Note: the PDK is modified. The flow below ran on IHP SG13G2 with a modified .lib file, in which the cells' delays, pin capacitances and power were randomly rescaled. The results are therefore not those of the original IHP SG13G2. The other PDK files (.lef, .gds, wire RC) are unchanged.

--- config.mk ---
export PLATFORM = ihp-sg13g2
export DESIGN_NAME = hazard_stall_ctrl
export DESIGN_NICKNAME = d
export VERILOG_FILES = /design/src/rtl/hazard_stall_ctrl.sv
export SDC_FILE = /design/constraint.sdc
export NUM_CORES = 1
export LEC_CHECK = 0
export BUFFER_PORTS_ARGS = -buffer_cell sg13g2_buf_2
export CAP_MARGIN = 20
export CORE_UTILIZATION = 28
export CTS_CLUSTER_SIZE = 4
export DETAILED_ROUTE_END_ITERATION = 10
export LIB_FILES = /design/modified/sg13g2_stdcell_typ_1p20V_25C.lib
export PLACE_DENSITY = 0.59
export SLEW_MARGIN = 0
export SYNTH_ARGS = -nofsm -noshare
export SYNTH_HDL_FRONTEND = slang
export SYNTH_SLANG_ARGS = --single-unit
--- constraint.sdc ---
create_clock -name clk -period 3.3 [get_ports clk]
set_clock_uncertainty 0.05 [all_clocks]
set_input_delay 0.165 -clock clk [delete_from_list [all_inputs] [get_ports clk]]
set_output_delay 0.165 -clock clk [all_outputs]
set_load 0.05 [all_outputs]
--- src/rtl/hazard_stall_ctrl.sv ---
// Hazard detection and stall sequencer for the ID stage.
// Detects load-use and branch-compare data hazards against the instructions
// in EX and MEM, then inserts one or two bubbles. A bubble freezes PC and
// IF/ID while IRWr loads a bubble into ID/EX, with stall1 or stall2 telling
// downstream logic why. ext_busy freezes the whole front end, including this
// controller's state. A saturating counter records how many bubbles were issued.
module hazard_stall_ctrl #(
    parameter int CNT_W = 32
) (
    input  logic             clk,
    input  logic             rst,
    input  logic [4:0]       id_rs,
    input  logic [4:0]       id_rt,
    input  logic             id_use_rs,
    input  logic             id_use_rt,
    input  logic             id_branch,
    input  logic             ex_regwrite,
    input  logic             ex_memread,
    input  logic [4:0]       ex_dst,
    input  logic             mem_regwrite,
    input  logic             mem_memread,
    input  logic [4:0]       mem_dst,
    input  logic             ext_busy,
    output logic             pc_wr,
    output logic             ifid_wr,
    output logic             irwr,
    output logic             stall1,
    output logic             stall2,
    output logic [CNT_W-1:0] stall_cycles
);

    typedef enum logic {RUN, HOLD} state_t;
    typedef enum logic {CAUSE_LU, CAUSE_BR} cause_t;

    state_t     state;
    logic [1:0] cnt;
    cause_t     cause;

    logic [1:0] need;
    cause_t     need_cause;
    logic       ex_hit;
    logic       mem_hit;
    logic       active;
    logic       bubble;
    cause_t     bubble_cause;

    // A writer only matters if it really writes a nonzero register equal to the source.
    function automatic logic reg_match(input logic wr, input logic [4:0] dst,
                                       input logic [4:0] src);
        return wr && (dst != 5'd0) && (dst == src);
    endfunction

    // Compare the live ID sources against the EX and MEM destinations.
    always_comb begin
        ex_hit  = (id_use_rs && reg_match(ex_regwrite, ex_dst, id_rs)) ||
                  (id_use_rt && reg_match(ex_regwrite, ex_dst, id_rt));
        mem_hit = (id_use_rs && reg_match(mem_regwrite, mem_dst, id_rs)) ||
                  (id_use_rt && reg_match(mem_regwrite, mem_dst, id_rt));
    end

    // Required bubble count and cause, in priority order (first match wins).
    always_comb begin
        need       = 2'd0;
        need_cause = CAUSE_LU;
        if (id_branch && ex_memread && ex_hit) begin
            need       = 2'd2;
            need_cause = CAUSE_BR;
        end else if (id_branch && ex_hit) begin
            need       = 2'd1;
            need_cause = CAUSE_BR;
        end else if (id_branch && mem_memread && mem_hit) begin
            need       = 2'd1;
            need_cause = CAUSE_BR;
        end else if (!id_branch && ex_memread && ex_hit) begin
            need       = 2'd1;
            need_cause = CAUSE_LU;
        end
    end

    // Decide whether this cycle is a bubble: HOLD replays the latched cause,
    // RUN reacts to the live detection; reset and ext_busy suppress everything.
    always_comb begin
        active       = !rst && !ext_busy;
        bubble       = 1'b0;
        bubble_cause = cause;
        if (active) begin
            if (state == HOLD) begin
                bubble       = 1'b1;
                bubble_cause = cause;
            end else if (need != 2'd0) begin
                bubble       = 1'b1;
                bubble_cause = need_cause;
            end
        end
    end

    // Drive the pipeline enables from the bubble decision.
    always_comb begin
        pc_wr   = active && !bubble;
        ifid_wr = active && !bubble;
        irwr    = active;
        stall1  = bubble && (bubble_cause == CAUSE_LU);
        stall2  = bubble && (bubble_cause == CAUSE_BR);
    end

    // Stall sequencer: a two-bubble hazard parks in HOLD for one extra cycle.
    always_ff @(posedge clk or posedge rst) begin
        if (rst) begin
            state <= RUN;
            cnt   <= 2'd0;
            cause <= CAUSE_LU;
        end else if (!ext_busy) begin
            case (state)
                RUN: begin
                    if (need != 2'd0) begin
                        cause <= need_cause;
                    end
                    if (need == 2'd2) begin
                        state <= HOLD;
                        cnt   <= 2'd1;
                    end
                end
                HOLD: begin
                    cnt <= cnt - 2'd1;
                    if (cnt <= 2'd1) begin
                        state <= RUN;
                    end
                end
                default: begin
                    state <= RUN;
                    cnt   <= 2'd0;
                end
            endcase
        end
    end

    // Saturating count of issued bubbles.
    always_ff @(posedge clk or posedge rst) begin
        if (rst) begin
            stall_cycles <= '0;
        end else if (bubble && (stall_cycles != {CNT_W{1'b1}})) begin
            stall_cycles <= stall_cycles + CNT_W'(1);
        end
    end

endmodule

--- ihp-sg13g2_excerpts/config.mk ---
# Excerpt of ihp-sg13g2/config.mk
# A value set with ?= is a default, which the design's own settings replace.
export DONT_USE_CELLS += \
sg13g2_lgcp_1 \
sg13g2_sighold \
sg13g2_slgcp_1 \
sg13g2_dfrbp_2
export IO_PLACER_V ?= Metal2
export IO_PLACER_H ?= Metal3
export MIN_ROUTING_LAYER    ?= Metal2
export MAX_ROUTING_LAYER    ?= Metal5
--- ihp-sg13g2_excerpts/tech.lef ---
# Excerpt of ihp-sg13g2/lef/sg13g2_tech.lef
LAYER Metal1
  TYPE ROUTING ;
  DIRECTION HORIZONTAL ;
  PITCH 0.42 ;
  WIDTH 0.16 ;
END Metal1
LAYER Metal2
  TYPE ROUTING ;
  DIRECTION VERTICAL ;
  PITCH 0.48 ;
  WIDTH 0.20 ;
END Metal2
LAYER Metal3
  TYPE ROUTING ;
  DIRECTION HORIZONTAL ;
  PITCH 0.42 ;
  WIDTH 0.20 ;
END Metal3
LAYER Metal4
  TYPE ROUTING ;
  DIRECTION VERTICAL ;
  PITCH 0.48 ;
  WIDTH 0.20 ;
END Metal4
LAYER Metal5
  TYPE ROUTING ;
  DIRECTION HORIZONTAL ;
  PITCH 0.42 ;
  WIDTH 0.20 ;
END Metal5
# Excerpt of ihp-sg13g2/lef/sg13g2_stdcell.lef
SITE CoreSite
  CLASS CORE ;
  SIZE 0.48 BY 3.78 ;
END CoreSite
--- ihp-sg13g2_excerpts/setRC.tcl ---
# Excerpt of ihp-sg13g2/setRC.tcl
# kohm/um and pF/um, for estimates until the routed wires are extracted.
set_layer_rc -layer Metal2 -resistance 2.53519E-03 -capacitance 1.69121E-04
set_layer_rc -layer Metal3 -resistance 1.54329E-03 -capacitance 1.82832E-04
set_layer_rc -layer Metal4 -resistance 6.31424E-04 -capacitance 1.66454E-04
set_layer_rc -layer Metal5 -resistance 6.84051E-04 -capacitance 8.57431E-05
set_wire_rc -signal -resistance 2.07259E-03 -capacitance 1.73072E-04
set_wire_rc -clock -resistance 2.48603E-03 -capacitance 1.44812E-04
--- ihp-sg13g2_excerpts/modified/cells.lib ---
/* Modified .lib (not the original IHP SG13G2 values) */
/* An excerpt, not the whole library; the values are the modified ones that the flow read. Cells:
   for some kinds of gate, the type with the most total area after synthesis (run 1). It also covers
   part of the worst setup path after synthesis (run 1). Some of that path's arcs have their delay
   table, with only the index points near the path's slews and loads. Where several tables fit an
   arc's edges, the slowest sets its delay; tables that set no delay on this path are left out. The
   other tables are samples, cut to their first index points. Other cells, attributes and tables are
   omitted. */
/* /design/modified/sg13g2_stdcell_typ_1p20V_25C.lib (modified) */
library (sg13g2_stdcell_typ_1p20V_25C) {
  delay_model : table_lookup;
  capacitive_load_unit (1,pf);
  leakage_power_unit : "1pW";
  time_unit : "1ns";
  voltage_unit : "1V";
  input_threshold_pct_fall : 50;
  input_threshold_pct_rise : 50;
  nom_voltage : 1.2;
  output_threshold_pct_fall : 50;
  output_threshold_pct_rise : 50;
  slew_lower_threshold_pct_fall : 20;
  slew_lower_threshold_pct_rise : 20;
  slew_upper_threshold_pct_fall : 80;
  slew_upper_threshold_pct_rise : 80;
  power_lut_template (POWER_7x7ds1) {
    variable_1 : input_transition_time;
    variable_2 : total_output_net_capacitance;
  }
  lu_table_template (TIMING_DELAY_7x7ds1) {
    variable_1 : input_net_transition;
    variable_2 : total_output_net_capacitance;
  }
  power_lut_template (passive_POWER_7x1ds1) {
    variable_1 : input_transition_time;
  }
  cell (sg13g2_a22oi_1) {
    area : 10.8486;
    cell_leakage_power : 159.695;
    pin (Y) {
      direction : "output";
      function : "!((A1*A2)+(B1*B2))";
      timing () {
        related_pin : "A1";
        timing_sense : negative_unate;
        timing_type : combinational;
        cell_rise (TIMING_DELAY_7x7ds1) {
          index_1 ("0.0186, 0.0966");
          index_2 ("0.001, 0.0234");
          values ( \
            "0.0675941, 0.231937", \
            "0.102535, 0.27357" \
          );
        }
      }
    }
    pin (A1) {
      direction : "input";
      capacitance : 0.00325879;
      rise_capacitance : 0.0032346;
      fall_capacitance : 0.00328298;
    }
    pin (A2) {
      direction : "input";
      capacitance : 0.00325047;
      rise_capacitance : 0.00330441;
      fall_capacitance : 0.00319655;
    }
    pin (B1) {
      direction : "input";
      capacitance : 0.00318976;
      rise_capacitance : 0.0033338;
      fall_capacitance : 0.00304573;
    }
    pin (B2) {
      direction : "input";
      capacitance : 0.00316616;
      rise_capacitance : 0.00323273;
      fall_capacitance : 0.0030996;
    }
  }
  cell (sg13g2_and4_1) {
    area : 14.5152;
    cell_leakage_power : 97.2218;
    pin (X) {
      direction : "output";
      function : "(A*B*C*D)";
      timing () {
        related_pin : "B";
        timing_sense : positive_unate;
        timing_type : combinational;
        cell_rise (TIMING_DELAY_7x7ds1) {
          index_1 ("0.174, 0.3294, 0.6408");
          index_2 ("0.001, 0.0234");
          values ( \
            "0.198616, 0.292072", \
            "0.238796, 0.335498", \
            "0.297914, 0.40117" \
          );
        }
      }
    }
    pin (A) {
      direction : "input";
      capacitance : 0.00246456;
      rise_capacitance : 0.00245066;
      fall_capacitance : 0.00247847;
    }
    pin (B) {
      direction : "input";
      capacitance : 0.00259562;
      rise_capacitance : 0.00263147;
      fall_capacitance : 0.00255976;
    }
    pin (C) {
      direction : "input";
      capacitance : 0.00259084;
      rise_capacitance : 0.00263637;
      fall_capacitance : 0.00254531;
    }
    pin (D) {
      direction : "input";
      capacitance : 0.00259912;
      rise_capacitance : 0.00265446;
      fall_capacitance : 0.00254376;
    }
  }
  cell (sg13g2_buf_16) {
    area : 45.36;
    cell_leakage_power : 955.919;
    pin (X) {
      direction : "output";
      function : "A";
    }
    pin (A) {
      direction : "input";
      capacitance : 0.0165384;
      rise_capacitance : 0.0168157;
      fall_capacitance : 0.0162611;
    }
  }
  cell (sg13g2_buf_2) {
    area : 9.072;
    pin (X) {
      direction : "output";
      function : "A";
      timing () {
        related_pin : "A";
        timing_sense : positive_unate;
        timing_type : combinational;
        cell_rise (TIMING_DELAY_7x7ds1) {
          index_1 ("0.0966, 0.174, 0.3294");
          index_2 ("0.001, 0.0468, 0.078");
          values ( \
            "0.116886, 0.205904, 0.26055", \
            "0.147166, 0.238036, 0.292766", \
            "0.19099, 0.287146, 0.340985" \
          );
        }
      }
    }
    pin (A) {
      direction : "input";
      capacitance : 0.00254068;
      rise_capacitance : 0.00258311;
      fall_capacitance : 0.00249825;
    }
  }
  cell (sg13g2_dfrbpq_1) {
    area : 48.9888;
    cell_leakage_power : 321.625;
    pin (Q) {
      direction : "output";
      function : "IQ";
      timing () {
        related_pin : "CLK";
        timing_sense : non_unate;
        timing_type : rising_edge;
        cell_rise (TIMING_DELAY_7x7ds1) {
          index_1 ("0.0186, 0.0966");
          index_2 ("0.039, 0.0648");
          values ( \
            "0.482067, 0.61287", \
            "0.551704, 0.681856" \
          );
        }
      }
    }
    pin (CLK) {
      direction : "input";
      capacitance : 0.00202187;
      rise_capacitance : 0.00216763;
      fall_capacitance : 0.00185181;
      internal_power () {
        rise_power (passive_POWER_7x1ds1) {
          index_1 ("0.0186, 0.0966");
          values ( \
            "0.0183377, 0.0176964" \
          );
        }
      }
    }
    pin (D) {
      direction : "input";
      capacitance : 0.00103632;
      rise_capacitance : 0.00102896;
      fall_capacitance : 0.0010437;
    }
    pin (RESET_B) {
      direction : "input";
      capacitance : 0.00371326;
      rise_capacitance : 0.00372051;
      fall_capacitance : 0.00370722;
    }
    ff (IQ,IQN) {
      clear : "RESET_B'";
      clocked_on : "CLK";
      next_state : "D";
    }
  }
  cell (sg13g2_inv_1) {
    area : 5.4432;
    cell_leakage_power : 43.4722;
    pin (Y) {
      direction : "output";
      function : "!(A)";
      timing () {
        related_pin : "A";
        timing_sense : negative_unate;
        timing_type : combinational;
        cell_rise (TIMING_DELAY_7x7ds1) {
          index_1 ("0.0186, 0.0966");
          index_2 ("0.001, 0.0234, 0.039");
          values ( \
            "0.0335205, 0.138382, 0.208863", \
            "0.0649284, 0.207628, 0.280917" \
          );
        }
      }
    }
    pin (A) {
      direction : "input";
      capacitance : 0.00215059;
      rise_capacitance : 0.0021894;
      fall_capacitance : 0.00211178;
    }
  }
  cell (sg13g2_mux2_1) {
    area : 18.144;
    cell_leakage_power : 234.022;
    pin (X) {
      direction : "output";
      function : "(!S*A0)+(S*A1)";
      timing () {
        related_pin : "A0";
        timing_sense : positive_unate;
        timing_type : combinational;
        cell_rise (TIMING_DELAY_7x7ds1) {
          index_1 ("0.0186, 0.0966");
          index_2 ("0.001, 0.0234");
          values ( \
            "0.0886492, 0.167891", \
            "0.128499, 0.208114" \
          );
        }
      }
    }
    pin (A0) {
      direction : "input";
      capacitance : 0.0020298;
      rise_capacitance : 0.0020608;
      fall_capacitance : 0.0019988;
    }
    pin (A1) {
      direction : "input";
      capacitance : 0.00210577;
      rise_capacitance : 0.00213664;
      fall_capacitance : 0.00207489;
    }
    pin (S) {
      direction : "input";
      capacitance : 0.00368673;
      rise_capacitance : 0.00372051;
      fall_capacitance : 0.00365294;
    }
  }
  cell (sg13g2_nand3_1) {
    area : 9.072;
    cell_leakage_power : 78.4663;
    pin (Y) {
      direction : "output";
      function : "!(A*B*C)";
    }
    pin (A) {
      direction : "input";
      capacitance : 0.00262059;
      rise_capacitance : 0.00265332;
      fall_capacitance : 0.00258786;
    }
    pin (B) {
      direction : "input";
      capacitance : 0.00273864;
      rise_capacitance : 0.00283457;
      fall_capacitance : 0.0026427;
    }
    pin (C) {
      direction : "input";
      capacitance : 0.00271104;
      rise_capacitance : 0.00282123;
      fall_capacitance : 0.00260086;
    }
  }
  cell (sg13g2_nand4_1) {
    area : 10.8864;
    pin (Y) {
      direction : "output";
      function : "!(A*B*C*D)";
      timing () {
        related_pin : "D";
        timing_sense : negative_unate;
        timing_type : combinational;
        cell_fall (TIMING_DELAY_7x7ds1) {
          index_1 ("0.0186, 0.0966, 0.174");
          index_2 ("0.001, 0.0234");
          values ( \
            "0.0978884, 0.30785", \
            "0.128377, 0.342182", \
            "0.14927, 0.369854" \
          );
        }
      }
    }
    pin (A) {
      direction : "input";
      capacitance : 0.00261264;
      rise_capacitance : 0.00264125;
      fall_capacitance : 0.00258402;
    }
    pin (B) {
      direction : "input";
      capacitance : 0.00273941;
      rise_capacitance : 0.00282735;
      fall_capacitance : 0.00265146;
    }
    pin (C) {
      direction : "input";
      capacitance : 0.00275645;
      rise_capacitance : 0.00285596;
      fall_capacitance : 0.00265695;
    }
    pin (D) {
      direction : "input";
      capacitance : 0.0027294;
      rise_capacitance : 0.00284036;
      fall_capacitance : 0.00261845;
    }
  }
  cell (sg13g2_nor3_2) {
    area : 16.3296;
    pin (Y) {
      direction : "output";
      function : "!(A+B+C)";
      timing () {
        related_pin : "B";
        timing_sense : negative_unate;
        timing_type : combinational;
        cell_rise (TIMING_DELAY_7x7ds1) {
          index_1 ("0.0966, 0.174");
          index_2 ("0.001, 0.0468, 0.078");
          values ( \
            "0.129403, 0.432808, 0.632606", \
            "0.150517, 0.470779, 0.670958" \
          );
        }
      }
    }
    pin (A) {
      direction : "input";
      capacitance : 0.00512612;
      rise_capacitance : 0.00506758;
      fall_capacitance : 0.00518467;
    }
    pin (B) {
      direction : "input";
      capacitance : 0.0051191;
      rise_capacitance : 0.00511763;
      fall_capacitance : 0.00512056;
    }
    pin (C) {
      direction : "input";
      capacitance : 0.00495895;
      rise_capacitance : 0.0051114;
      fall_capacitance : 0.00480648;
    }
  }
  cell (sg13g2_nor4_2) {
    area : 21.7728;
    cell_leakage_power : 137.679;
    pin (Y) {
      direction : "output";
      function : "!(A+B+C+D)";
      internal_power () {
        related_pin : "D";
        rise_power (POWER_7x7ds1) {
          index_1 ("0.0186, 0.0966, 0.174");
          index_2 ("0.001, 0.0468");
          values ( \
            "0.00857281, 0.00932077", \
            "0.00820074, 0.00876294", \
            "0.00851066, 0.00860049" \
          );
        }
      }
    }
    pin (A) {
      direction : "input";
      capacitance : 0.0051254;
      rise_capacitance : 0.00506619;
      fall_capacitance : 0.00518461;
    }
    pin (B) {
      direction : "input";
      capacitance : 0.00508827;
      rise_capacitance : 0.00507283;
      fall_capacitance : 0.00510371;
    }
    pin (C) {
      direction : "input";
      capacitance : 0.00504813;
      rise_capacitance : 0.00507313;
      fall_capacitance : 0.00502313;
    }
    pin (D) {
      direction : "input";
      capacitance : 0.00492523;
      rise_capacitance : 0.00508963;
      fall_capacitance : 0.00476084;
    }
  }
  cell (sg13g2_o21ai_1) {
    area : 9.072;
    cell_leakage_power : 78.5168;
    pin (Y) {
      direction : "output";
      function : "!((A1+A2)*B1)";
      timing () {
        related_pin : "A1";
        timing_sense : negative_unate;
        timing_type : combinational;
        cell_rise (TIMING_DELAY_7x7ds1) {
          index_1 ("0.0186, 0.0966");
          index_2 ("0.001, 0.0234, 0.039");
          values ( \
            "0.0721888, 0.241517, 0.357463", \
            "0.102976, 0.276515, 0.392766" \
          );
        }
      }
    }
    pin (A1) {
      direction : "input";
      capacitance : 0.00262981;
      rise_capacitance : 0.00270206;
      fall_capacitance : 0.00255756;
    }
    pin (A2) {
      direction : "input";
      capacitance : 0.00260567;
      rise_capacitance : 0.00275148;
      fall_capacitance : 0.00245985;
    }
    pin (B1) {
      direction : "input";
      capacitance : 0.00250351;
      rise_capacitance : 0.0025737;
      fall_capacitance : 0.00243332;
    }
  }
  cell (sg13g2_or2_1) {
    area : 9.072;
    cell_leakage_power : 109.15;
    pin (X) {
      direction : "output";
      function : "(A+B)";
      timing () {
        related_pin : "B";
        timing_sense : positive_unate;
        timing_type : combinational;
        cell_fall (TIMING_DELAY_7x7ds1) {
          index_1 ("0.0186, 0.0966, 0.174, 0.3294, 0.6408");
          index_2 ("0.001, 0.0234");
          values ( \
            "0.15569, 0.272939", \
            "0.213538, 0.332354", \
            "0.254567, 0.376125", \
            "0.314419, 0.441441", \
            "0.396826, 0.536051" \
          );
        }
      }
    }
    pin (A) {
      direction : "input";
      capacitance : 0.00219719;
      rise_capacitance : 0.00218878;
      fall_capacitance : 0.00220559;
    }
    pin (B) {
      direction : "input";
      capacitance : 0.00204444;
      rise_capacitance : 0.00209057;
      fall_capacitance : 0.00199829;
    }
  }
  cell (sg13g2_xor2_1) {
    area : 14.5152;
    cell_leakage_power : 107.194;
    pin (X) {
      direction : "output";
      function : "(A^B)";
      timing () {
        related_pin : "B";
        timing_sense : positive_unate;
        timing_type : combinational;
        when : "!A";
        cell_fall (TIMING_DELAY_7x7ds1) {
          index_1 ("0.0186, 0.0966, 0.174");
          index_2 ("0.001, 0.0234");
          values ( \
            "0.11416, 0.200045", \
            "0.158171, 0.246093", \
            "0.188141, 0.278275" \
          );
        }
      }
      internal_power () {
        related_pin : "B";
        rise_power (POWER_7x7ds1) {
          index_1 ("0.0186, 0.0966");
          index_2 ("0.001, 0.0234");
          values ( \
            "0.0137299, 0.0129209", \
            "0.0123834, 0.0122761" \
          );
        }
      }
    }
    pin (A) {
      direction : "input";
      capacitance : 0.0042515;
      rise_capacitance : 0.0043021;
      fall_capacitance : 0.00420089;
    }
    pin (B) {
      direction : "input";
      capacitance : 0.00380035;
      rise_capacitance : 0.00386041;
      fall_capacitance : 0.00374029;
    }
  }
}
(results with the modified .lib)
; Cells and area after synthesis (run 1), for the excerpt's cell types
[synth_cell_usage]
columns = cell_type, count, total_area_um2
row1 = dfrbpq_1, 36, 1763.6
row2 = xor2_1, 32, 464.5
row3 = nor4_2, 12, 261.3
row4 = nand3_1, 12, 108.9
row5 = and4_1, 5, 72.6
row6 = inv_1, 13, 70.8
row7 = or2_1, 6, 54.4
row8 = nor3_2, 3, 49.0
row9 = buf_16, 1, 45.4
row10 = o21ai_1, 5, 45.4
row11 = a22oi_1, 4, 43.4
row12 = nand4_1, 3, 32.7
row13 = buf_2, 3, 27.2
row14 = mux2_1, 1, 18.1
row15 = other types (17), 81, 854.6
row16 = total, 217, 3911.7

; Worst setup path after synthesis (run 1), arc by arc
; No wires, ideal clock.
[synth_path_start]
path_type = register -> register
launch_clock_arrival_ns = 0.0000
[synth_arcs]
columns = cell_type, arc, edge_in_out, input_transition_ns, load_pF, arc_delay_ns, out_arrival_ns
row1 = dfrbpq_1, CLK->Q, rise->rise, 0.0000, 0.0626, 0.5852, 0.5852
row2 = and4_1, B->X, rise->rise, 0.4735, 0.0057, 0.2869, 0.8721
row3 = nand4_1, D->Y, rise->fall, 0.0661, 0.0099, 0.2009, 1.0729
row4 = or2_1, B->X, fall->fall, 0.2434, 0.0034, 0.2948, 1.3677
row5 = buf_4, A->X, fall->fall, 0.0656, 0.0376, 0.1383, 1.5060
row6 = or2_1, B->X, fall->fall, 0.0552, 0.0155, 0.2591, 1.7651
row7 = nor3_2, B->Y, fall->rise, 0.1186, 0.0078, 0.1813, 1.9464
row8 = buf_2, A->X, rise->rise, 0.1370, 0.0459, 0.2209, 2.1673
row9 = nor4_1, D->Y, rise->fall, 0.1293, 0.0037, 0.0969, 2.2643
row10 = xor2_1, B->X, fall->fall, 0.0747, 0.0010, 0.1460, 2.4103
[synth_capture]
arrival_ns = 2.4103
required_ns = 2.9733
setup_slack_ns = 0.5631

(results with the modified .lib)
==> results of run 1 <==
## placed cells by master (no fill, tap or decap), types with 3 or more instances in the layout
| master | n |
|---|---|
| a21oi_1 | 3 |
| a22oi_1 | 4 |
| and2_1 | 3 |
| and3_1 | 4 |
| and4_1 | 5 |
| buf_1 | 13 |
| buf_2 | 66 |
| buf_4 | 9 |
| dfrbpq_1 | 36 |
| inv_1 | 17 |
| nand2_1 | 14 |
| nand3_1 | 12 |
| nand4_1 | 3 |
| nor2_1 | 9 |
| nor3_1 | 11 |
| nor3_2 | 3 |
| nor4_1 | 6 |
| nor4_2 | 12 |
| o21ai_1 | 5 |
| or2_1 | 6 |
| xnor2_1 | 18 |
| xor2_1 | 32 |
## cell families (layout without fill, tap and decap cells)
kind of cell,after synthesis,in the layout
and+or+nand+nor,93,93
AOI/OAI and AO/OA,15,15
DFF,36,36
muxes,1,1
xor gates and xnor gates,50,50
buffers and inverters,22,105
## state kept, by name, summed over array words and instances, names as in the netlist
name	count
stall_cycles	32
cause	1
state	1
cnt	2
## cell type report
type	count	area, um2	share of cell area, %
inverters	13	70.76	1.529
clock buffers	9	130.6	2.824
flip-flops and latches	36	1764	38.12
multi-input cells	159	1947	42.08
clock inverters	4	21.77	0.4706
repair buffers	79	693.1	14.98
## worst max-delay path: cells and delay by family (launching register included)
kind	cells	cell delay (ps)
flops	1	410
simple gates	6	1560
buf+inv	1	310
xor+xnor	1	160
## worst min path at each step
stage                  to  cells past startpoint  slack, ps
CTS                 state                      3         90
global route        state                      3         80
detailed placement  state                      3        420
floorplan           state                      2        250
global placement    state                      3        390
finish              state                      3        100
## power groups by stage
stage	Sequential [W]	Clock [W]	Combinational, W
2_1_floorplan	0.00108	0	0.0000773
3_3_place_gp	0.00106	0	0.000136
3_5_place_dp	0.00106	0	0.000138
4_1_cts	0.00104	0.000205	0.000138
5_1_grt	0.00104	0.000224	0.000149
6_report	0.00104	0.000198	0.000137
## stage by stage
stage          power [W]  util (%)
2_1_floorplan   0.001153         -
3_3_place_gp    0.001191     33.55
3_5_place_dp    0.001194     33.55
4_1_cts         0.001386     34.69
5_1_grt         0.001418     34.69
6_report        0.001378     34.69
## metal layers
metal / vias up / global-route usage [%] / routed length (um)
Metal5: - / 0 / 0
Metal3: 12 / 6.537 / 3018
Metal4: 0 / 0 / 97
Metal2: 730 / 12.18 / 4354
Metal1: 938 / - / -
==> flow_summary.json, run 1 <==
{
  "status": "finished, final reports clean",
  "antenna_cells": 0,
  "finalCriticalPeriod_ps": 2733,
  "slew_viol_final": 0,
  "r2r_setup_slack_ps": 570,
  "numCtsBuffers": 9,
  "hold_class": "input pin to flip-flop",
  "power_frac_comb_pct": 9.9,
  "synth_comb_area_leader": "simple AND/OR/NAND/NOR gates",
  "synth-xor-area-share_pct": 18.55,
  "critPathArrivalTime_ps": 2730,
  "clkLatencyLatePin_ps": 290,
  "yosys_warnings": 1,
  "yosysMostFrequentCell": "dfrbpq_1",
  "syn_area_um2": 3912,
  "r2r_start": "stall_cycles[1]",
  "fmax_ghz": 0.3659,
  "crit_chain": "and4_1 -> nand4_1 -> or2_1 -> or2_1 -> nor3_2 -> buf_1 -> nor4_1 -> xor2_1",
  "fin_nets": 328,
  "cts_resized": 0,
  "grt_pass1_vias": 1827,
  "start_kind": "flip-flop",
  "drv_cap": 0,
  "rr_worst_depth": 8,
  "grt_pass1_wl_um": 11890,
  "rsz0062_at_grt": "no",
  "finalSetupTns_ps": 0,
  "coreArea_um2": 13340,
  "synth_common_cells": "dfrbpq_1 (36), xor2_1 (32), xnor2_1 (18)",
  "critPathMaxStageDelay_ps": 410,
  "clkPwrFrac_pct": 14.4,
  "route.vias.total": 1680,
  "sw_frac_of_total_pct": 12.86,
  "power.leakage_nw": 375.2,
  "syn_to_final_growth_pct": 18.27,
  "dr.pass1.iters": 4,
  "end_kind": "flip-flop",
  "synth_compound_area_share_pct": 3.985,
  "setup.worst_path.class": "flip-flop to flip-flop",
  "avgSynthCellArea_um2": 18.03,
  "place_inst": 287,
  "hold_violations": 0,
  "hp-start": "ext_busy",
  "endpoint": "stall_cycles[14]",
  "cpMaxStageDelayCell": "dfrbpq_1",
  "place_area_um2": 4474,
  "ys_seq_area_share_pct": 45.09,
  "synth_top_area_share_pct": 45.09,
  "slew_headroom_pct": 84.66,
  "required_ps": 3290,
  "clockRootBuffer": "buf_4",
  "cts_buffer_depth": 2,
  "p_seq_share_pct": 75.7,
  "io_pins": 67,
  "ys_seq_elements": 36,
  "cts_tree": "done",
  "setup_viol": 0,
  "die_h_um": 153.2,
  "synthesis.nets": 247,
  "layout_setup_ws_ps": 566.9,
  "internal-power_w": 0.001200,
  "dp_slack_ps": 448.9,
  "synth_cells": 217,
  "fp.dieW_um": 153.2,
  "yosysUniqueCellTypes": 31,
  "portBuffers": 66,
  "r2r-end": "stall_cycles[14]",
  "drive_gt1_share_pct": 30.33,
  "antenna_left": 0,
  "rows": 30,
  "synth_area_leaders": "dfrbpq_1 (45%), xor2_1 (12%), nor4_2 (6.7%), xnor2_1 (6.7%), nand3_1 (2.8%)",
  "synth_flop_cell": "dfrbpq_1",
  "tap_cells": 0,
  "power_per_cell_area_nw_per_um2": 297.8,
  "cp_common_cell": "or2_1",
  "irDropWorstVdd_mv": 3.738,
  "drv_fanout": 0,
  "wl_per_cell_um": 24.90,
  "grt_max_degree": 9,
  "htree_levels": 3,
  "grt.total_usage_pct": 4.506,
  "cts_hold_buffers": 0,
  "cts_sinks": 36,
  "fillers": 891,
  "synth-simple-area-share_pct": 26.76,
  "clkTransAtPathRegs_ps": 50,
  "dieArea_um2": 23470,
  "gp_congestion": 0.4854,
  "worst_pin_slew_ps": 384.6,
  "antenna_found_initial": 0,
  "post-cts-setup-buffers": 0,
  "drc": 0,
  "start_util_pct": 29.33,
  "finalWirelength_um": 7470,
  "fin_crit_sh_pct": 82.82,
  "crit_start": "stall_cycles[1]",
  "cp_max_fo": 8,
  "fin_cells": 300,
  "via_per_inst": 5.600,
  "drtIter0Drc": 50,
  "dp_hpwl_um": 6201,
  "overflow": 0,
  "synthMuxAreaShare_pct": 0.4638,
  "synth_top_area_cell": "dfrbpq_1",
  "fin_area_um2": 4627,
  "switchingPower_w": 0.0001772,
  "hold_ws_ps": 95.07
}
No activity file was read; power rests on OpenSTA's default activity.
==> run 2: changes to the inputs <==
--- a/config.mk
+++ b/config.mk
@@ -5,13 +5,14 @@
 export SDC_FILE = /design/constraint.sdc
 export NUM_CORES = 1
 export LEC_CHECK = 0
+export ABC_AREA = 1
 export BUFFER_PORTS_ARGS = -buffer_cell sg13g2_buf_2
 export CAP_MARGIN = 20
 export CORE_UTILIZATION = 28
 export CTS_CLUSTER_SIZE = 4
 export DETAILED_ROUTE_END_ITERATION = 10
 export LIB_FILES = /design/modified/sg13g2_stdcell_typ_1p20V_25C.lib
-export PLACE_DENSITY = 0.59
+export PLACE_DENSITY = 0.58
 export SLEW_MARGIN = 0
 export SYNTH_ARGS = -nofsm -noshare
 export SYNTH_HDL_FRONTEND = slang
==> constraint.sdc (replaced) <==
create_clock -name clk -period 2.7 [get_ports clk]
set_clock_uncertainty 0.05 [all_clocks]
set_input_delay 0.135 -clock clk [delete_from_list [all_inputs] [get_ports clk]]
set_output_delay 0.135 -clock clk [all_outputs]
set_load 0.05 [all_outputs]
(results with the modified .lib)
==> flow_summary.json, run 2 <==
{
  "worst_pin_slew_ps": 314.6,
  "synth_top_area_share_pct": 40.79,
  "dp_hpwl_um": 7479,
  "synth-xor-area-share_pct": 10.74,
  "grt_max_degree": 9,
  "drv_cap": 0,
  "synth_comb_area_leader": "simple AND/OR/NAND/NOR gates",
  "dr.pass1.iters": 4,
  "largestRegisters": "stall_cycles x32, cnt x2",
  "final_cell_mix": "buf_2 (69), buf_1 (55), nand2_1 (45), inv_1 (39)",
  "die_h_um": 159.3,
  "synth_flop_cell": "dfrbpq_1",
  "hold_class": "input pin to flip-flop",
  "hp-start": "ext_busy",
  "ys_seq_area_share_pct": 40.79,
  "rows": 32,
  "cp_max_fo": 8,
  "critPathArrivalTime_ps": 3200,
  "finalWirelength_um": 9455,
  "yosysUniqueCellTypes": 25,
  "rsz0062_at_grt": "yes",
  "cpMaxStageDelayCell": "dfrbpq_2",
  "route.vias.total": 2415,
  "ys_seq_elements": 36,
  "fillers": 1018,
  "fin_crit_sh_pct": 117.4,
  "layout_setup_ws_ps": -468.8,
  "cts_sinks": 36,
  "synth_top_area_cell": "dfrbpq_1",
  "crit_start": "stall_cycles[2]",
  "r2r_start": "stall_cycles[2]",
  "grt.total_usage_pct": 5.119,
  "overflow": 0,
  "fin_nets": 478,
  "sw_frac_of_total_pct": 12.61,
  "grt_pass1_wl_um": 15060,
  "irDropWorstVdd_mv": 4.675,
  "power_per_cell_area_nw_per_um2": 293.3,
  "largest_reg_flops": 32,
  "clkPwrFrac_pct": 15.3,
  "io_pins": 67,
  "internal-power_w": 0.001465,
  "crit_chain": "nand3_1 -> nor2b_2 -> nand4_1 -> nor2b_2 -> nand4_1 -> nor2b_2 -> nand4_1 -> nor3_2 -> nand4_1 -> nor2b_2 -> nand4_1 -> nor2b_2 -> nand3_1 -> buf_2 -> buf_4 -> nand3b_1 -> nand2_2",
  "synth_cells": 314,
  "clkLatencyLatePin_ps": 290,
  "yosysMostFrequentCell": "nand2_1",
  "synth_common_cells": "nand2_1 (70), dfrbpq_1 (36), nand3_1 (36)",
  "synth_compound_area_share_pct": 5.623,
  "coreArea_um2": 14980,
  "tap_cells": 0,
  "violations": "negative setup slack",
  "dp_slack_ps": -463.0,
  "fmax_ghz": 0.3156,
  "place_inst": 417,
  "clockRootBuffer": "buf_4",
  "wl_metal3_um": 4507,
  "synthesis.nets": 344,
  "cts_tree": "done",
  "syn_to_final_growth_pct": 32.23,
  "start_util_pct": 28.86,
  "gp_congestion": 0.5550,
  "route.metal4.wl_um": 143,
  "grt_pass1_vias": 2489,
  "htree_levels": 3,
  "setup.worst_path.class": "flip-flop to flip-flop",
  "antenna_found_initial": 0,
  "status": "finished with violations",
  "drc": 0,
  "via_per_inst": 5.331,
  "synth-simple-area-share_pct": 36.13,
  "portBuffers": 66,
  "power_frac_comb_pct": 9.7,
  "dieArea_um2": 25370,
  "drv_fanout": 0,
  "synthMuxAreaShare_pct": 0,
  "syn_area_um2": 4324,
  "hold_violations": 0,
  "numCtsBuffers": 9,
  "power.leakage_nw": 401.3,
  "slew_viol_final": 0,
  "r2r_setup_slack_ps": -470,
  "antenna_cells": 0,
  "drtIter0Drc": 135,
  "required_ps": 2730,
  "slew_headroom_pct": 87.45,
  "final_common_cell": "buf_2",
  "end_kind": "flip-flop",
  "top_register": "stall_cycles",
  "switchingPower_w": 0.0002114,
  "synth_area_leaders": "dfrbpq_1 (41%), nand2_1 (12%), nand3_1 (7.6%), xnor2_1 (7.0%), nand4_1 (4.3%)",
  "clkTransAtPathRegs_ps": 50,
  "wl_per_cell_um": 20.87,
  "fin_area_um2": 5717,
  "yosys_warnings": 1,
  "antenna_left": 0,
  "wl_metal2_um": 4792,
  "finalCriticalPeriod_ps": 3169,
  "drive_gt1_share_pct": 30.02,
  "fin_cells": 453,
  "setup_viol": 32,
  "avgSynthCellArea_um2": 13.77,
  "p_seq_share_pct": 75.0,
  "fp.dieW_um": 159.3,
  "cts_buffer_depth": 2,
  "start_kind": "flip-flop",
  "place_area_um2": 5222,
  "critPathMaxStageDelay_ps": 340
}
[run 2: cell count changes in the layout (fill, tap and decap cells not counted), moves of 6 or more]
cell | previous run | this run
buf_8 | 0 | 7
nand2_2 | 0 | 36
xor2_1 | 32 | 11
nor4_2 | 12 | 0
o21ai_1 | 5 | 14
nand3_1 | 12 | 36
inv_1 | 17 | 39
nand2_1 | 14 | 45
nand4_1 | 3 | 17
or2_1 | 6 | 0
nor3_1 | 11 | 4
buf_1 | 13 | 55
[run 2: repair_timing]
| item | CTS | global route |
|---|---|---|
| gates resized for setup | 10 | 27 |
| pin swaps | 8 | 6 |
| hold buffers | 1 | 0 |
| setup endpoints to repair | 32 | 32 |
| endpoints found under the hold margin | 1 | 0 |
| setup buffers | 15 | 6 |
[run 2: worst max-delay path: cells and delay by family, from the launching register on]
family                 cells  cell delay [ps]
flip-flops                 1              340
buffers and inverters      2              330
AND/OR/NAND/NOR           15             2230
[run 2: cell type report]
type	instances	area, um2	share of cell area (%)
Multi-Input combinational cell	235	2368	41.42
Sequential cell	36	1771	30.97
Timing Repair Buffer	134	1236	21.61
Inverter	32	174.2	3.047
Clock buffer	9	130.6	2.285
Clock inverter	7	38.10	0.6665
[run 2: final timing paths]
check / to / cells past startpoint
max in group asynchronous: stall_cycles[7] / 4
min in group asynchronous: stall_cycles[29] / 2
min: cause / 3
max: stall_cycles[0] / 17
max reg2reg: stall_cycles[0] / 17
min reg2reg: cnt[1] / 1
[run 2: cells by family (layout without fill, tap and decap cells)]
kind of cell,after synthesis,in the layout
AOI/OAI and AO/OA,25,25
xor gates and xnor gates,32,32
buffers and inverters,43,182
DFF,36,36
and+or+nand+nor,178,178
[run 2: per-stage QoR]
| step | power, W | utilization, % | setup TNS [ps] | hold slack [ps] |
|---|---|---|---|---|
| after floorplan | 0.001376 | - | -21650 | 199.9 |
| after global placement | 0.001428 | 34.86 | -8809 | 308.7 |
| after detailed placement | 0.001430 | 34.86 | -13150 | 308.9 |
| after CTS | 0.001679 | 37.10 | -11160 | 18.04 |
| after global routing | 0.001725 | 38.17 | -22810 | 12.84 |
| final | 0.001677 | 38.17 | -13830 | 42.00 |
[run 2: power by group through the flow]
stage	Clock, W	Combinational (W)	Sequential (W)
finish	0.000256	0.000163	0.00126
global route	0.000290	0.000178	0.00126
CTS	0.000266	0.000156	0.00126
detailed placement	0	0.000154	0.00128
global placement	0	0.000153	0.00128
floorplan	0	0.0000680	0.00131
[run 2: per-layer routing]
layer | track usage, % | vias to the layer above | part of all wire (%)
Metal1 | - | 1331 | -
Metal2 | 11.92 | 1044 | 51
Metal3 | 8.880 | 33 | 48
Metal4 | 0 | 7 | 1.5
Metal5 | 0 | - | 0.12
==> run 3: changes to the inputs <==
--- a/config.mk
+++ b/config.mk
@@ -8,11 +8,13 @@
 export ABC_AREA = 1
 export BUFFER_PORTS_ARGS = -buffer_cell sg13g2_buf_2
 export CAP_MARGIN = 20
-export CORE_UTILIZATION = 28
+export CORE_UTILIZATION = 56
+export CTS_BUF_LIST = sg13g2_buf_2
 export CTS_CLUSTER_SIZE = 4
 export DETAILED_ROUTE_END_ITERATION = 10
 export LIB_FILES = /design/modified/sg13g2_stdcell_typ_1p20V_25C.lib
-export PLACE_DENSITY = 0.58
+export PLACE_DENSITY = 0.95
+export RECOVER_POWER = 25
 export SLEW_MARGIN = 0
 export SYNTH_ARGS = -nofsm -noshare
 export SYNTH_HDL_FRONTEND = slang
(results with the modified .lib)
==> flow_summary.json, run 3 (synthesis results as in run 2) <==
{
  "drc": 0,
  "slew_headroom_pct": 88.49,
  "r2r_setup_slack_ps": -1160,
  "finalWirelength_um": 12670,
  "hold_ws_ps": 153.3,
  "cts_sinks": 36,
  "irDropWorstVdd_mv": 3.533,
  "via_per_inst": 5.951,
  "dp_hpwl_um": 7732,
  "fp.dieW_um": 122.9,
  "clkTransAtPathRegs_ps": 70,
  "grt_pass1_vias": 2834,
  "antenna_cells": 0,
  "r2r_start": "stall_cycles[0]",
  "final_cell_mix": "buf_1 (95), buf_2 (79), nand2_2 (46), inv_1 (39), nand3_1 (36)",
  "end_kind": "flip-flop",
  "drtIter0Drc": 240,
  "cp_max_fo": 8,
  "htree_levels": 3,
  "antenna_left": 0,
  "critPathArrivalTime_ps": 3910,
  "status": "finished with violations",
  "top_register": "stall_cycles",
  "grt_max_degree": 9,
  "sw_frac_of_total_pct": 13.54,
  "coreArea_um2": 7265,
  "crit_chain": "nand3_1 -> nor2b_2 -> nand4_1 -> buf_2 -> nor2b_2 -> nand4_1 -> nor2b_2 -> nand4_1 -> buf_2 -> nor3_2 -> nand4_1 -> nor2b_2 -> nand4_1 -> nor2b_2 -> nand3_1 -> buf_4 -> buf_1 -> buf_8 -> buf_8 -> nand3_1 -> nand2_2",
  "finalCriticalPeriod_ps": 3864,
  "route.vias.total": 2940,
  "power.leakage_nw": 91.85,
  "power_frac_comb_pct": 10.9,
  "antenna_found_initial": 0,
  "worst-path-stages": 21,
  "setup_viol": 32,
  "fin_crit_sh_pct": 143.1,
  "drv_cap": 0,
  "final_common_cell": "buf_1",
  "place_area_um2": 5284,
  "io_pins": 67,
  "power_w": 0.001619,
  "cts_tree": "done",
  "wl_metal3_um": 4753,
  "hold_class": "input pin to asynchronous set/reset pin",
  "power_per_cell_area_nw_per_um2": 269.0,
  "final_util_pct": 82.82,
  "critPathMaxStageDelay_ps": 390,
  "setup.worst_path.class": "flip-flop to flip-flop",
  "place_inst": 423,
  "start_util_pct": 59.52,
  "die_h_um": 122.9,
  "numCtsBuffers": 9,
  "dieArea_um2": 15100,
  "worst-path-buf-inv": 6,
  "fmax_ghz": 0.2588,
  "cp_top_family": "simple AND/OR/NAND/NOR gates",
  "drv_fanout": 0,
  "violations": "negative setup slack",
  "gp_congestion": 0.5709,
  "switchingPower_w": 0.0002192,
  "cpMaxStageDelayCell": "dfrbpq_2",
  "fin_area_um2": 6017,
  "fin_cells": 494,
  "wl_per_cell_um": 25.65,
  "largest_reg_flops": 32,
  "portBuffers": 66,
  "hold_violations": 0,
  "required_ps": 2750,
  "rr_worst_depth": 21,
  "tap_cells": 0,
  "syn_to_final_growth_pct": 39.15,
  "start_kind": "flip-flop",
  "clkPwrFrac_pct": 11.5,
  "p_seq_share_pct": 77.5,
  "rows": 22,
  "fin_nets": 519,
  "overflow": 0,
  "cts_buffer_depth": 2,
  "route.metal4.wl_um": 1676,
  "grt_pass1_wl_um": 18000,
  "worst_pin_slew_ps": 288.5,
  "clkLatencyLatePin_ps": 320,
  "clockRootBuffer": "buf_2",
  "rsz0062_at_grt": "yes",
  "drive_gt1_share_pct": 29.96,
  "layout_setup_ws_ps": -1164,
  "wl_metal2_um": 6158,
  "r2r-end": "stall_cycles[8]",
  "largestRegisters": "stall_cycles x32, cnt x2",
  "grt.total_usage_pct": 10.32,
  "slew_viol_final": 0,
  "internal-power_w": 0.001399,
  "dr.pass1.iters": 4
}
==> run 3: cell count changes in the layout (fill, tap and decap cells not counted), sizes merged <==
cell / delta
buf: +41
==> run 3: worst reg2reg max path: stages, from the launching register on <==
cell and delay, ps:
dfrbpq_2 390, nand3_1 150, nor2b_2 140, nand4_1 130, buf_2 150, nor2b_2 90, nand4_1 220, nor2b_2 170
nand4_1 160, buf_2 170, nor3_2 160, nand4_1 300, nor2b_2 160, nand4_1 240, nor2b_2 150, nand3_1 180
buf_4 170, buf_1 110, buf_8 110, buf_8 100, nand3_1 70, nand2_2 70
==> run 3: cell type report <==
class,instances,area [um2]
Fill cell,238,1248
Multi-Input combinational cell,235,2408
Sequential cell,36,1771
Clock buffer,9,81.65
Clock inverter,7,38.10
Inverter,32,174.2
Timing Repair Buffer,175,1544
==> run 3: worst max path at each step <==
stage / startpoint / end
final: stall_cycles[0] / stall_cycles[8]
after global routing: stall_cycles[0] / stall_cycles[7]
after CTS: stall_cycles[0] / stall_cycles[22]
after detailed placement: stall_cycles[2] / stall_cycles[5]
after global placement: stall_cycles[2] / stall_cycles[6]
after floorplan: stall_cycles[0] / stall_cycles[17]
==> run 3: power groups by stage <==
stage          combinational [W]  clock, W  sequential (W)
6_report                0.000177  0.000187         0.00126
5_1_grt                 0.000189  0.000209         0.00125
4_1_cts                 0.000164  0.000186         0.00125
3_5_place_dp            0.000158         0         0.00128
3_3_place_gp            0.000153         0         0.00128
2_1_floorplan          0.0000680         0         0.00131
==> run 3: metal layers <==
metal / global-route usage [%] / vias up / part of all wire [%]
Metal5: 0 / - / 0.62
Metal4: 1.566 / 11 / 13
Metal3: 13.91 / 230 / 38
Metal2: 27.86 / 1288 / 49
Metal1: - / 1411 / -
==> run 3: metrics by stage <==
stage          setup slack [ps]  setup TNS, ps
5_1_grt                   -1365         -41890
6_report                  -1164         -35320
3_5_place_dp             -693.9         -20620
3_3_place_gp             -267.6          -7909
4_1_cts                  -501.7         -14790
2_1_floorplan            -725.7         -21650
==> run 3: what timing repair did <==
| item | in CTS | in global routing |
|---|---|---|
| resized for setup | 20 | 24 |
| gates cloned | 0 | 0 |
| hold buffers | 1 | 0 |
| hold endpoints to repair | 1 | 0 |
| setup endpoints to repair | 32 | 32 |
| pin swaps | 6 | 7 |
| setup buffers | 44 | 16 |
